==> src/rtl/trivium_byte_xor_pkg.sv <==
// trivium_byte_xor_pkg: shared constants and FSM state type for the keystream byte XOR block.
package trivium_byte_xor_pkg;
   localparam int WARMUP_DEF = 1152;
   localparam int DATA_W = 8;
   typedef enum logic [1:0] {IDLE, WARMUP, FILL, HOLD} state_t;
endpackage

==> src/rtl/trivium_byte_xor_if.sv <==
// trivium_byte_xor_if: byte-wide valid/ready input and output channels.
interface trivium_byte_xor_if
   import trivium_byte_xor_pkg::*;
();
   logic              in_valid;
   logic              in_ready;
   logic [DATA_W-1:0] in_data;
   logic              out_valid;
   logic              out_ready;
   logic [DATA_W-1:0] out_data;
   modport master (output in_valid, in_data, out_ready, input in_ready, out_valid, out_data);
   modport slave (input in_valid, in_data, out_ready, output in_ready, out_valid, out_data);
endinterface

==> src/rtl/trivium_byte_xor_ks_byte_packer.sv <==
// trivium_byte_xor_ks_byte_packer: packs sampled keystream bits LSB first into a byte.
module trivium_byte_xor_ks_byte_packer
   import trivium_byte_xor_pkg::*;
(
   input  logic              clk,
   input  logic              rst,
   input  logic              i_sample,
   input  logic              i_bit,
   input  logic              i_flush,
   output logic [DATA_W-1:0] o_byte,
   output logic              o_byte_done
);
   localparam int CW = $clog2(DATA_W);
   logic [CW-1:0]     r_cnt;
   logic [DATA_W-1:0] r_byte;
   assign o_byte = r_byte;
   assign o_byte_done = i_sample && r_cnt == CW'(DATA_W - 1);
   always_ff @(posedge clk or negedge rst)
      if (!rst) begin
         r_cnt  <= '0;
         r_byte <= '0;
      end else if (i_flush) begin
         r_cnt  <= '0;
         r_byte <= '0;
      end else if (i_sample) begin
         r_byte <= {i_bit, r_byte[DATA_W-1:1]};
         r_cnt  <= o_byte_done ? '0 : r_cnt + 1'b1;
      end
endmodule

==> src/rtl/trivium_byte_xor.sv <==
// trivium_byte_xor: drives the keystream core, drops warm-up bits, and XORs
// each packed keystream byte with one input byte over valid/ready handshakes.
module trivium_byte_xor
   import trivium_byte_xor_pkg::*;
#(
   parameter int WARMUP_CYCLES = WARMUP_DEF
) (
   input  logic clk,
   input  logic rst,
   input  logic i_start,
   input  logic i_clear,
   input  logic i_ks_bit,
   output logic o_ks_enable,
   output logic o_busy,
   trivium_byte_xor_if.slave bus
);
   localparam int WW = $clog2(WARMUP_CYCLES + 1);
   localparam int FW = $clog2(DATA_W + 1);
   state_t            r_state;
   logic [WW-1:0]     r_warm_cnt;
   logic [FW-1:0]     r_fill_cnt;
   logic              r_pend;
   logic              r_out_valid;
   logic [DATA_W-1:0] r_out_data;
   logic [DATA_W-1:0] w_ks_byte;
   logic              w_byte_done;
   logic              w_accept;
   logic              w_fill_en;
   assign w_fill_en = r_state == FILL && r_fill_cnt < FW'(DATA_W);
   assign o_ks_enable = r_state == WARMUP || w_fill_en;
   assign o_busy = r_state != IDLE;
   assign bus.in_ready = r_state == HOLD && (!r_out_valid || bus.out_ready);
   assign bus.out_valid = r_out_valid;
   assign bus.out_data = r_out_data;
   assign w_accept = bus.in_valid && bus.in_ready;
   trivium_byte_xor_ks_byte_packer u_packer (
      .clk         (clk),
      .rst         (rst),
      .i_sample    (r_pend),
      .i_bit       (i_ks_bit),
      .i_flush     (i_clear),
      .o_byte      (w_ks_byte),
      .o_byte_done (w_byte_done)
   );
   // Only fill pulses set pend, so the bit from the last warm-up pulse is never sampled.
   always_ff @(posedge clk or negedge rst)
      if (!rst) begin
         r_state     <= IDLE;
         r_warm_cnt  <= '0;
         r_fill_cnt  <= '0;
         r_pend      <= 1'b0;
         r_out_valid <= 1'b0;
         r_out_data  <= '0;
      end else if (i_clear) begin
         r_state     <= IDLE;
         r_warm_cnt  <= '0;
         r_fill_cnt  <= '0;
         r_pend      <= 1'b0;
         r_out_valid <= 1'b0;
         r_out_data  <= '0;
      end else begin
         r_pend      <= w_fill_en;
         r_fill_cnt  <= w_fill_en ? r_fill_cnt + 1'b1 : '0;
         r_out_valid <= w_accept || (r_out_valid && !bus.out_ready);
         if (w_accept) r_out_data <= bus.in_data ^ w_ks_byte;
         unique case (r_state)
            IDLE:
               if (i_start) begin
                  r_state    <= WARMUP;
                  r_warm_cnt <= '0;
               end
            WARMUP:
               if (r_warm_cnt == WW'(WARMUP_CYCLES - 1)) begin
                  r_state    <= FILL;
                  r_warm_cnt <= '0;
               end else r_warm_cnt <= r_warm_cnt + 1'b1;
            FILL: if (w_byte_done) r_state <= HOLD;
            HOLD: if (w_accept) r_state <= FILL;
         endcase
      end
endmodule

==> src/flat_wrapper.sv <==
// flat-port wrapper written by rule: the top's interface ports become plain ports
module trivium_byte_xor_flat import trivium_byte_xor_pkg::*;
#(
   parameter int WARMUP_CYCLES = WARMUP_DEF
)
  (clk, rst, i_start, i_clear, i_ks_bit, o_ks_enable, o_busy, bus_in_valid, bus_in_data, bus_out_ready, bus_in_ready, bus_out_valid, bus_out_data);
  trivium_byte_xor_if bus_i ();
  input  logic clk;
  input  logic rst;
  input  logic i_start;
  input  logic i_clear;
  input  logic i_ks_bit;
  output logic o_ks_enable;
  output logic o_busy;
  input wire logic [$bits(bus_i.in_valid)-1:0] bus_in_valid;
  input wire logic [$bits(bus_i.in_data)-1:0] bus_in_data;
  input wire logic [$bits(bus_i.out_ready)-1:0] bus_out_ready;
  output wire logic [$bits(bus_i.in_ready)-1:0] bus_in_ready;
  output wire logic [$bits(bus_i.out_valid)-1:0] bus_out_valid;
  output wire logic [$bits(bus_i.out_data)-1:0] bus_out_data;
  assign bus_i.in_valid = bus_in_valid;
  assign bus_i.in_data = bus_in_data;
  assign bus_i.out_ready = bus_out_ready;
  assign bus_in_ready = bus_i.in_ready;
  assign bus_out_valid = bus_i.out_valid;
  assign bus_out_data = bus_i.out_data;
  trivium_byte_xor #(.WARMUP_CYCLES(WARMUP_CYCLES)) u_core (.clk(clk), .rst(rst), .i_start(i_start), .i_clear(i_clear), .i_ks_bit(i_ks_bit), .o_ks_enable(o_ks_enable), .o_busy(o_busy), .bus(bus_i));
endmodule
==> config.mk <==
export PLATFORM = ihp-sg13g2
export DESIGN_NAME = trivium_byte_xor_flat
export DESIGN_NICKNAME = d
export VERILOG_FILES = /design/src/rtl/trivium_byte_xor_pkg.sv /design/src/rtl/trivium_byte_xor_if.sv /design/src/rtl/trivium_byte_xor_ks_byte_packer.sv /design/src/rtl/trivium_byte_xor.sv /design/src/flat_wrapper.sv
export SDC_FILE = /design/constraint.sdc
export NUM_CORES = 1
export LEC_CHECK = 0
export BUFFER_PORTS_ARGS = -buffer_cell sg13g2_buf_4
export CAP_MARGIN = 40
export CORE_UTILIZATION = 35
export CTS_CLUSTER_DIAMETER = 60
export CTS_CLUSTER_SIZE = 5
export DETAILED_ROUTE_END_ITERATION = 12
export HOLD_SLACK_MARGIN = 0.15
export PLACE_DENSITY = 0.58
export SYNTH_ARGS = -nofsm -noshare
export SYNTH_HDL_FRONTEND = slang
export SYNTH_SLANG_ARGS = --single-unit
==> constraint.sdc <==
create_clock -name clk -period 2.45 [get_ports clk]
set_input_delay 0.245 -clock clk [delete_from_list [all_inputs] [get_ports clk]]
set_output_delay 0.245 -clock clk [all_outputs]
set_load 0.01 [all_outputs]
==> ihp-sg13g2_excerpts/config.mk <==
# Excerpt of ihp-sg13g2/config.mk
# The design's config.mk overrides what is set with ?=.
export DONT_USE_CELLS += \
sg13g2_lgcp_1 \
sg13g2_sighold \
sg13g2_slgcp_1 \
sg13g2_dfrbp_2
export IO_PLACER_V ?= Metal2
export IO_PLACER_H ?= Metal3
export CORE_MARGIN ?= 17.5
export PLACE_DENSITY ?= 0.65
export MIN_ROUTING_LAYER    ?= Metal2
export MAX_ROUTING_LAYER    ?= Metal5
==> ihp-sg13g2_excerpts/tech.lef <==
# Excerpt of ihp-sg13g2/lef/sg13g2_tech.lef
LAYER Metal2
  TYPE ROUTING ;
  DIRECTION VERTICAL ;
  PITCH 0.48 ;
  WIDTH 0.20 ;
END Metal2
LAYER Metal3
  TYPE ROUTING ;
  DIRECTION HORIZONTAL ;
  PITCH 0.42 ;
  WIDTH 0.20 ;
END Metal3
LAYER Metal4
  TYPE ROUTING ;
  DIRECTION VERTICAL ;
  PITCH 0.48 ;
  WIDTH 0.20 ;
END Metal4
LAYER Metal5
  TYPE ROUTING ;
  DIRECTION HORIZONTAL ;
  PITCH 0.42 ;
  WIDTH 0.20 ;
END Metal5
# Excerpt of ihp-sg13g2/lef/sg13g2_stdcell.lef
SITE CoreSite
  CLASS CORE ;
  SIZE 0.48 BY 3.78 ;
END CoreSite
==> ihp-sg13g2_excerpts/setRC.tcl <==
# Excerpt of ihp-sg13g2/setRC.tcl
# Resistance in kohm and capacitance in pF, per um of wire. Final timing uses extracted values instead.
set_layer_rc -layer Metal2 -resistance 2.53519E-03 -capacitance 1.69121E-04
set_layer_rc -layer Metal3 -resistance 1.54329E-03 -capacitance 1.82832E-04
set_layer_rc -layer Metal4 -resistance 6.31424E-04 -capacitance 1.66454E-04
set_layer_rc -layer Metal5 -resistance 6.84051E-04 -capacitance 8.57431E-05
set_wire_rc -signal -resistance 2.07259E-03 -capacitance 1.73072E-04
set_wire_rc -clock -resistance 2.48603E-03 -capacitance 1.44812E-04
==> ihp-sg13g2_excerpts/cells.lib <==
/* An excerpt, not the whole library; the values are those that the flow read. It holds, for a
   selection of cell families, the type with the most instances after synthesis. Some cells of the
   worst setup path after layout are included. Some of that path's arcs have their delay table, in
   full. Where several tables fit an arc's edges, the slowest sets its delay; tables that set no
   delay on this path are left out. Further tables are examples, with their first few index points
   only. Everything else is left out. */
/* ihp-sg13g2/lib/sg13g2_stdcell_typ_1p20V_25C.lib */
library (sg13g2_stdcell_typ_1p20V_25C) {
  delay_model : table_lookup;
  capacitive_load_unit (1,pf);
  leakage_power_unit : "1pW";
  time_unit : "1ns";
  voltage_unit : "1V";
  nom_temperature : 25;
  nom_voltage : 1.2;
  operating_conditions (sg13g2_stdcell_typ_1p20V_25C) {
    process : 1;
    temperature : 25;
    voltage : 1.2;
  }
  power_lut_template (POWER_7x7ds1) {
    variable_1 : input_transition_time;
    variable_2 : total_output_net_capacitance;
  }
  lu_table_template (TIMING_DELAY_7x7ds1) {
    variable_1 : input_net_transition;
    variable_2 : total_output_net_capacitance;
  }
  power_lut_template (passive_POWER_7x1ds1) {
    variable_1 : input_transition_time;
  }
  cell (sg13g2_a21oi_1) {
    area : 9.072;
    cell_leakage_power : 114.477;
    pin (Y) {
      direction : "output";
      function : "!((A1*A2)+B1)";
    }
    pin (A1) {
      direction : "input";
      capacitance : 0.00301392;
      rise_capacitance : 0.00298592;
      fall_capacitance : 0.00304192;
    }
    pin (A2) {
      direction : "input";
      capacitance : 0.00304949;
      rise_capacitance : 0.00309582;
      fall_capacitance : 0.00300316;
    }
    pin (B1) {
      direction : "input";
      capacitance : 0.00287829;
      rise_capacitance : 0.0029488;
      fall_capacitance : 0.00280779;
    }
  }
  cell (sg13g2_buf_1) {
    area : 7.2576;
    pin (X) {
      direction : "output";
      function : "A";
      timing () {
        related_pin : "A";
        timing_sense : positive_unate;
        timing_type : combinational;
        cell_rise (TIMING_DELAY_7x7ds1) {
          index_1 ("0.0186, 0.0966, 0.174, 0.3294, 0.6408, 1.263, 2.5074");
          index_2 ("0.001, 0.0234, 0.039, 0.0648, 0.108, 0.18, 0.3");
          values ( \
            "0.0497009, 0.115315, 0.158891, 0.230819, 0.350969, 0.551218, 0.884669", \
            "0.0829743, 0.149228, 0.192875, 0.26469, 0.385024, 0.585176, 0.91895", \
            "0.103788, 0.170779, 0.214343, 0.286279, 0.406452, 0.606907, 0.940268", \
            "0.132908, 0.202704, 0.246186, 0.317797, 0.437829, 0.63809, 0.971759", \
            "0.172056, 0.249008, 0.292117, 0.363637, 0.483223, 0.683356, 1.01661", \
            "0.224761, 0.315172, 0.358203, 0.429152, 0.5489, 0.747993, 1.08054", \
            "0.295565, 0.406667, 0.45348, 0.525325, 0.64542, 0.845755, 1.1786" \
          );
        }
      }
    }
    pin (A) {
      direction : "input";
      capacitance : 0.00226339;
      rise_capacitance : 0.00229273;
      fall_capacitance : 0.00223405;
    }
  }
  cell (sg13g2_dfrbpq_1) {
    area : 48.9888;
    cell_leakage_power : 510.516;
    pin (Q) {
      direction : "output";
      function : "IQ";
    }
    pin (CLK) {
      direction : "input";
      capacitance : 0.00276968;
      rise_capacitance : 0.00296935;
      fall_capacitance : 0.00253673;
      internal_power () {
        rise_power (passive_POWER_7x1ds1) {
          index_1 ("0.0186, 0.0966");
          values ( \
            "0.0110468, 0.0106605" \
          );
        }
      }
    }
    pin (D) {
      direction : "input";
      capacitance : 0.00141962;
      rise_capacitance : 0.00140953;
      fall_capacitance : 0.00142972;
    }
    pin (RESET_B) {
      direction : "input";
      capacitance : 0.00508666;
      rise_capacitance : 0.00509659;
      fall_capacitance : 0.00507838;
    }
    ff (IQ,IQN) {
      clear : "RESET_B'";
      clocked_on : "CLK";
      next_state : "D";
    }
  }
  cell (sg13g2_mux2_1) {
    area : 18.144;
    pin (X) {
      direction : "output";
      function : "(!S*A0)+(S*A1)";
      timing () {
        related_pin : "S";
        timing_sense : negative_unate;
        timing_type : combinational;
        when : "(A0 * !A1)";
        cell_fall (TIMING_DELAY_7x7ds1) {
          index_1 ("0.0186, 0.0966, 0.174, 0.3294, 0.6408, 1.263, 2.5074");
          index_2 ("0.001, 0.0234, 0.039, 0.0648, 0.108, 0.18, 0.3");
          values ( \
            "0.138607, 0.204684, 0.240811, 0.299048, 0.395457, 0.555442, 0.821987", \
            "0.171992, 0.237997, 0.274246, 0.332492, 0.428918, 0.58914, 0.855724", \
            "0.193266, 0.259153, 0.295551, 0.353757, 0.450214, 0.610351, 0.876965", \
            "0.223782, 0.289763, 0.326061, 0.384371, 0.480781, 0.640974, 0.90745", \
            "0.268417, 0.334422, 0.370815, 0.429111, 0.525507, 0.685743, 0.952196", \
            "0.330238, 0.396961, 0.433315, 0.491585, 0.588106, 0.748273, 1.01484", \
            "0.412935, 0.481315, 0.517845, 0.576458, 0.672935, 0.833431, 1.0999" \
          );
        }
      }
    }
    pin (A0) {
      direction : "input";
      capacitance : 0.00278055;
      rise_capacitance : 0.00282301;
      fall_capacitance : 0.00273808;
    }
    pin (A1) {
      direction : "input";
      capacitance : 0.00288461;
      rise_capacitance : 0.0029269;
      fall_capacitance : 0.00284232;
    }
    pin (S) {
      direction : "input";
      capacitance : 0.00505031;
      rise_capacitance : 0.00509659;
      fall_capacitance : 0.00500403;
    }
  }
  cell (sg13g2_nand2_1) {
    area : 7.2576;
    cell_leakage_power : 81.2456;
    pin (Y) {
      direction : "output";
      function : "!(A*B)";
    }
    pin (A) {
      direction : "input";
      capacitance : 0.00288593;
      rise_capacitance : 0.00292764;
      fall_capacitance : 0.00284422;
    }
    pin (B) {
      direction : "input";
      capacitance : 0.00297812;
      rise_capacitance : 0.00309603;
      fall_capacitance : 0.0028602;
    }
  }
  cell (sg13g2_nor2_1) {
    area : 7.2576;
    cell_leakage_power : 82.9235;
    pin (Y) {
      direction : "output";
      function : "!(A+B)";
      internal_power () {
        related_pin : "B";
        rise_power (POWER_7x7ds1) {
          index_1 ("0.0186, 0.0966, 0.174");
          index_2 ("0.001, 0.0234, 0.039");
          values ( \
            "0.00214703, 0.00254861, 0.00255102", \
            "0.00206685, 0.00230515, 0.00233929", \
            "0.00221496, 0.00228389, 0.00230219" \
          );
        }
      }
    }
    pin (A) {
      direction : "input";
      capacitance : 0.00304068;
      rise_capacitance : 0.00301218;
      fall_capacitance : 0.00306918;
    }
    pin (B) {
      direction : "input";
      capacitance : 0.00291906;
      rise_capacitance : 0.00299277;
      fall_capacitance : 0.00284534;
    }
  }
  cell (sg13g2_or2_1) {
    area : 9.072;
    pin (X) {
      direction : "output";
      function : "(A+B)";
      timing () {
        related_pin : "A";
        timing_sense : positive_unate;
        timing_type : combinational;
        cell_rise (TIMING_DELAY_7x7ds1) {
          index_1 ("0.0186, 0.0966, 0.174, 0.3294, 0.6408, 1.263, 2.5074");
          index_2 ("0.001, 0.0234, 0.039, 0.0648, 0.108, 0.18, 0.3");
          values ( \
            "0.0563667, 0.122341, 0.165774, 0.237463, 0.357008, 0.555979, 0.887581", \
            "0.0935304, 0.160028, 0.203514, 0.275138, 0.394738, 0.594669, 0.925671", \
            "0.117497, 0.184864, 0.228309, 0.299867, 0.419418, 0.618627, 0.95038", \
            "0.152188, 0.221451, 0.264793, 0.336617, 0.45612, 0.655116, 0.987167", \
            "0.198737, 0.275622, 0.318411, 0.389313, 0.508599, 0.707384, 1.03908", \
            "0.261431, 0.350174, 0.393657, 0.464476, 0.583084, 0.781821, 1.1128", \
            "0.339497, 0.449747, 0.495955, 0.566761, 0.686559, 0.884863, 1.21571" \
          );
        }
      }
    }
    pin (A) {
      direction : "input";
      capacitance : 0.00246875;
      rise_capacitance : 0.0024593;
      fall_capacitance : 0.00247819;
    }
    pin (B) {
      direction : "input";
      capacitance : 0.00229712;
      rise_capacitance : 0.00234896;
      fall_capacitance : 0.00224527;
    }
  }
  cell (sg13g2_xor2_1) {
    area : 14.5152;
    cell_leakage_power : 184.817;
    pin (X) {
      direction : "output";
      function : "(A^B)";
    }
    pin (A) {
      direction : "input";
      capacitance : 0.00574527;
      rise_capacitance : 0.00581365;
      fall_capacitance : 0.00567688;
    }
    pin (B) {
      direction : "input";
      capacitance : 0.00513561;
      rise_capacitance : 0.00521677;
      fall_capacitance : 0.00505445;
    }
  }
}
# [Cells and area after synthesis, for the excerpt's cell types]
[synth_cells_by_type] lib_cell="dfrbpq_1" n=38 area_um2=1861.6
[synth_cells_by_type] lib_cell="nor2_1" n=26 area_um2=188.7
[synth_cells_by_type] lib_cell="nand2_1" n=18 area_um2=130.6
[synth_cells_by_type] lib_cell="a21oi_1" n=17 area_um2=154.2
[synth_cells_by_type] lib_cell="xor2_1" n=10 area_um2=145.2
[synth_cells_by_type] lib_cell="buf_1" n=7 area_um2=50.8
[synth_cells_by_type] lib_cell="mux2_1" n=4 area_um2=72.6
[synth_cells_by_type] lib_cell="or2_1" n=2 area_um2=18.1
[synth_cells_by_type] lib_cell="other types (20)" n=84 area_um2=838.3
[synth_cells_by_type] lib_cell="total" n=206 area_um2=3460.1

# [Worst setup path after layout, arc by arc]
# Extracted parasitics: loads include the wires, and delays are computed at the effective capacitance, not at the whole load.
[layout_path_start] path_kind="reg2reg" launch_clk_at_ns=0.2268
[layout_path_arcs] lib_cell="dfrbpq_1" pins="CLK->Q" edges="rise->rise" wire_delay_in_ns=0.0000 input_transition_ns=0.0442 output_load_pF=0.0130 cell_delay_ns=0.2037
[layout_path_arcs] lib_cell="buf_1" pins="A->X" edges="rise->rise" wire_delay_in_ns=0.0001 input_transition_ns=0.0616 output_load_pF=0.0307 cell_delay_ns=0.1541
[layout_path_arcs] lib_cell="or2_1" pins="A->X" edges="rise->rise" wire_delay_in_ns=0.0003 input_transition_ns=0.1308 output_load_pF=0.0076 cell_delay_ns=0.1237
[layout_path_arcs] lib_cell="a21oi_2" pins="A2->Y" edges="rise->fall" wire_delay_in_ns=0.0001 input_transition_ns=0.0428 output_load_pF=0.0290 cell_delay_ns=0.1101
[layout_path_arcs] lib_cell="buf_1" pins="A->X" edges="fall->fall" wire_delay_in_ns=0.0008 input_transition_ns=0.1065 output_load_pF=0.0296 cell_delay_ns=0.1586
[layout_path_arcs] lib_cell="nor3_1" pins="A->Y" edges="fall->rise" wire_delay_in_ns=0.0003 input_transition_ns=0.0979 output_load_pF=0.0054 cell_delay_ns=0.1420
[layout_path_arcs] lib_cell="mux2_1" pins="S->X" edges="rise->fall" wire_delay_in_ns=0.0000 input_transition_ns=0.1235 output_load_pF=0.0058 cell_delay_ns=0.1934
[layout_path_end] t_arrival_ns=1.3140 required_time_ns=2.5625 slack_ns=1.2485

==> impl_metrics.env <==
export IMPL_power_mw=1.20
export IMPL_core_area_mm2=0.00934
export IMPL_crit_type="flip-flop to flip-flop"
export IMPL_via_count=1480
export IMPL_antenna_left=0
export IMPL_taps=0
export IMPL_synth_cells=206
export IMPL_cts_tree="done"
export IMPL_grt_max_degree=9
export IMPL_power_leakage_nw=352
export IMPL_vias_per_cell=5.94
export IMPL_powerDensity_mw_per_mm2=300
export IMPL_synth_top_cell_area_share_pct=53.8
export IMPL_cp_arrival_ns=1.31
export IMPL_fin_crit_ns=1.20
export IMPL_crit_path_end_kind="flip-flop"
export IMPL_cap_viol_max_count=0
export IMPL_clock_latency_ns=0.23
export IMPL_worst_pin_slew_ns=0.307
export IMPL_drv_fanout=0
export IMPL_synthFlopType="dfrbpq_1"
export IMPL_firstDrtPassIters=4
export IMPL_maxSlewHeadroom_pct=87.8
export IMPL_crit_required_ns=2.56
export IMPL_clock_skew_ns=0.00505
export IMPL_postCtsSetupBuffers=0
export IMPL_period_share_pct=49.0
export IMPL_die_h_um=134
export IMPL_syn_area_mm2=0.00346
export IMPL_io_buffers=26
export IMPL_cts_inserted_buffers=9
export IMPL_cts_resized=0
export IMPL_grt_first_pass_wirelength_um=9440
export IMPL_hold_viol=0
export IMPL_final_core_util_pct=42.9
export IMPL_pin_count=27
export IMPL_syn_nets=221
export IMPL_grt_setup_unrepaired="false"
export IMPL_final_nets=264
export IMPL_clock_fmax_mhz=832
export IMPL_grt_pass1_vias=1573
export IMPL_hold_path_class="primary input to async pin"
export IMPL_grt_use_total_pct=4.75
export IMPL_crit_fanout=7
export IMPL_crit_path_start_kind="flip-flop"
export IMPL_synth_cell_type_count=28
export IMPL_fin_setup_tns_ns=0
export IMPL_yosysWarnings=1
export IMPL_n_antenna_cell=0
export IMPL_cts_num_sinks=38
export IMPL_synth_most_common_cell="dfrbpq_1"
export IMPL_area_growth_pct=15.7
export IMPL_syn_avg_cell_area_um2=16.8
export IMPL_ys_seq_elements=38
export IMPL_grt_overflow=0
export IMPL_synth_top_area_cell="dfrbpq_1"
export IMPL_slew_violations=0
export IMPL_dieArea_mm2=0.0181
export IMPL_drive_gt1_share_pct=14.9
export IMPL_ctsHtreeMaxLevel=3
export IMPL_path_clk_slew_ns=0.04
export IMPL_cts_root_buf="buf_4"
export IMPL_die_w_um=134
export IMPL_dp_hpwl_um=4370
export IMPL_wl_per_cell_um=23.2
export IMPL_synth_area_leaders="dfrbpq_1, nor2_1, a21oi_1"
export IMPL_place_gp_congestion=0.445
export IMPL_antenna_found_initial=0
export IMPL_start_util_pct=37.0
export IMPL_ir_worst_vdd_uv=1790
export IMPL_setup_viol=0
export IMPL_drc=0
export IMPL_cts_hold_buf=0
export IMPL_ctsLongestPathBuffers=2
export IMPL_drt_wl_total_um=5780
export IMPL_num_rows=25
export IMPL_status="completed"
export IMPL_synthTopCellsByCount="dfrbpq_1, nor2_1, nand2_1"
export IMPL_initialDrtViolationCount=76
export IMPL_ys_seq_area_share_pct=53.8
-- worst max-delay path, cell delays in order (launching register included) --
cell	delay, ns
dfrbpq_1	0.20
buf_1	0.15
or2_1	0.12
a21oi_2	0.11
buf_1	0.16
nor3_1	0.14
mux2_1	0.19
-- power by group --
part           internal (mW)  switching (mW)
Sequential             0.852         0.00646
Combinational         0.0286          0.0380
Clock                  0.137           0.139
-- flip-flops by register name, indices dropped and copies added (netlist names) --
name,count
u_core.r_warm_cnt,11
u_core.bus.out_data,8
u_core.u_packer.o_byte,8
u_core.r_fill_cnt,4
u_core.u_packer.r_cnt,3
u_core.r_state,2
u_core.bus.out_valid,1
u_core.r_pend,1
-- metrics by stage --
step | setup WS (ns) | hold slack [ns] | cells | area, µm²
global placement | 1.30 | 0.284 | 238 | 3860
detailed placement | 1.26 | 0.282 | 238 | 3860
CTS | 1.25 | 0.194 | 249 | 4000
global route | 1.16 | 0.176 | 249 | 4000
finish | 1.25 | 0.200 | 249 | 4000
floorplan | 1.51 | 0.259 | 206 | 3460
-- layout make-up --
type                    instances  area [µm²]
flip-flops and latches         38        1860
clock inverters                 2        10.9
clock buffers                   9         131
fillers                       569        5340
inverters                       8        43.5
multi-input cells             151        1470
repair buffers                 41         486
-- worst paths after layout --
| check | depth (start not counted) | endpoint | slack, ns | from |
|---|---|---|---|---|
| min in group clk | 3 | u_core.u_packer.o_byte[7] | 0.20 | i_ks_bit |
| max in group asynchronous | 3 | u_core.bus.out_data[6] | 1.74 | rst |
| max reg2reg | 6 | u_core.r_warm_cnt[5] | 1.25 | u_core.r_state[0] |
| max | 6 | u_core.r_warm_cnt[5] | 1.25 | u_core.r_state[0] |
| min reg2reg | 1 | u_core.r_fill_cnt[0] | 0.29 | u_core.r_fill_cnt[0] |
| min | 1 | u_core.u_packer.o_byte[6] | 0.20 | rst |
-- layout by cell type, fill, tap and decap left out --
master and n:
and3_1 1, xnor2_1 3, o21ai_1 9, a221oi_1 1, and4_1 2, nand3_1 5
a21o_1 3, xor2_1 10, and2_1 8, or3_1 1, inv_1 10, buf_4 35
or4_1 3, nand2_1 18, or2_1 2, nand4_1 6, and3_2 1, mux2_1 4
dfrbpq_1 38, nand2b_1 11, nor3_1 14, nor4_1 2, a21oi_2 1, buf_1 15
nor2_1 26, nor2b_1 3, a21oi_1 17
-- kinds of logic (layout without fill, tap and decap cells) --
kind of cell	after synthesis	after routing	synth area share, %
mux	4	4	2.10
xor+xnor	13	13	5.45
flops	38	38	53.8
buf+inv	17	60	3.67
compound gates	31	31	8.76
simple gates	103	103	26.2
-- metal layers --
layer   wire (µm)  vias to the layer above  GRT usage (%)  part of all wire, %
Metal3       2650                        6           7.71                   46
Metal5          0                        -              0                    0
Metal1          -                      815              -                    -
Metal2       3090                      659           11.8                   53
Metal4         39                        0              0                 0.68
(Power assumes the default switching activity.)
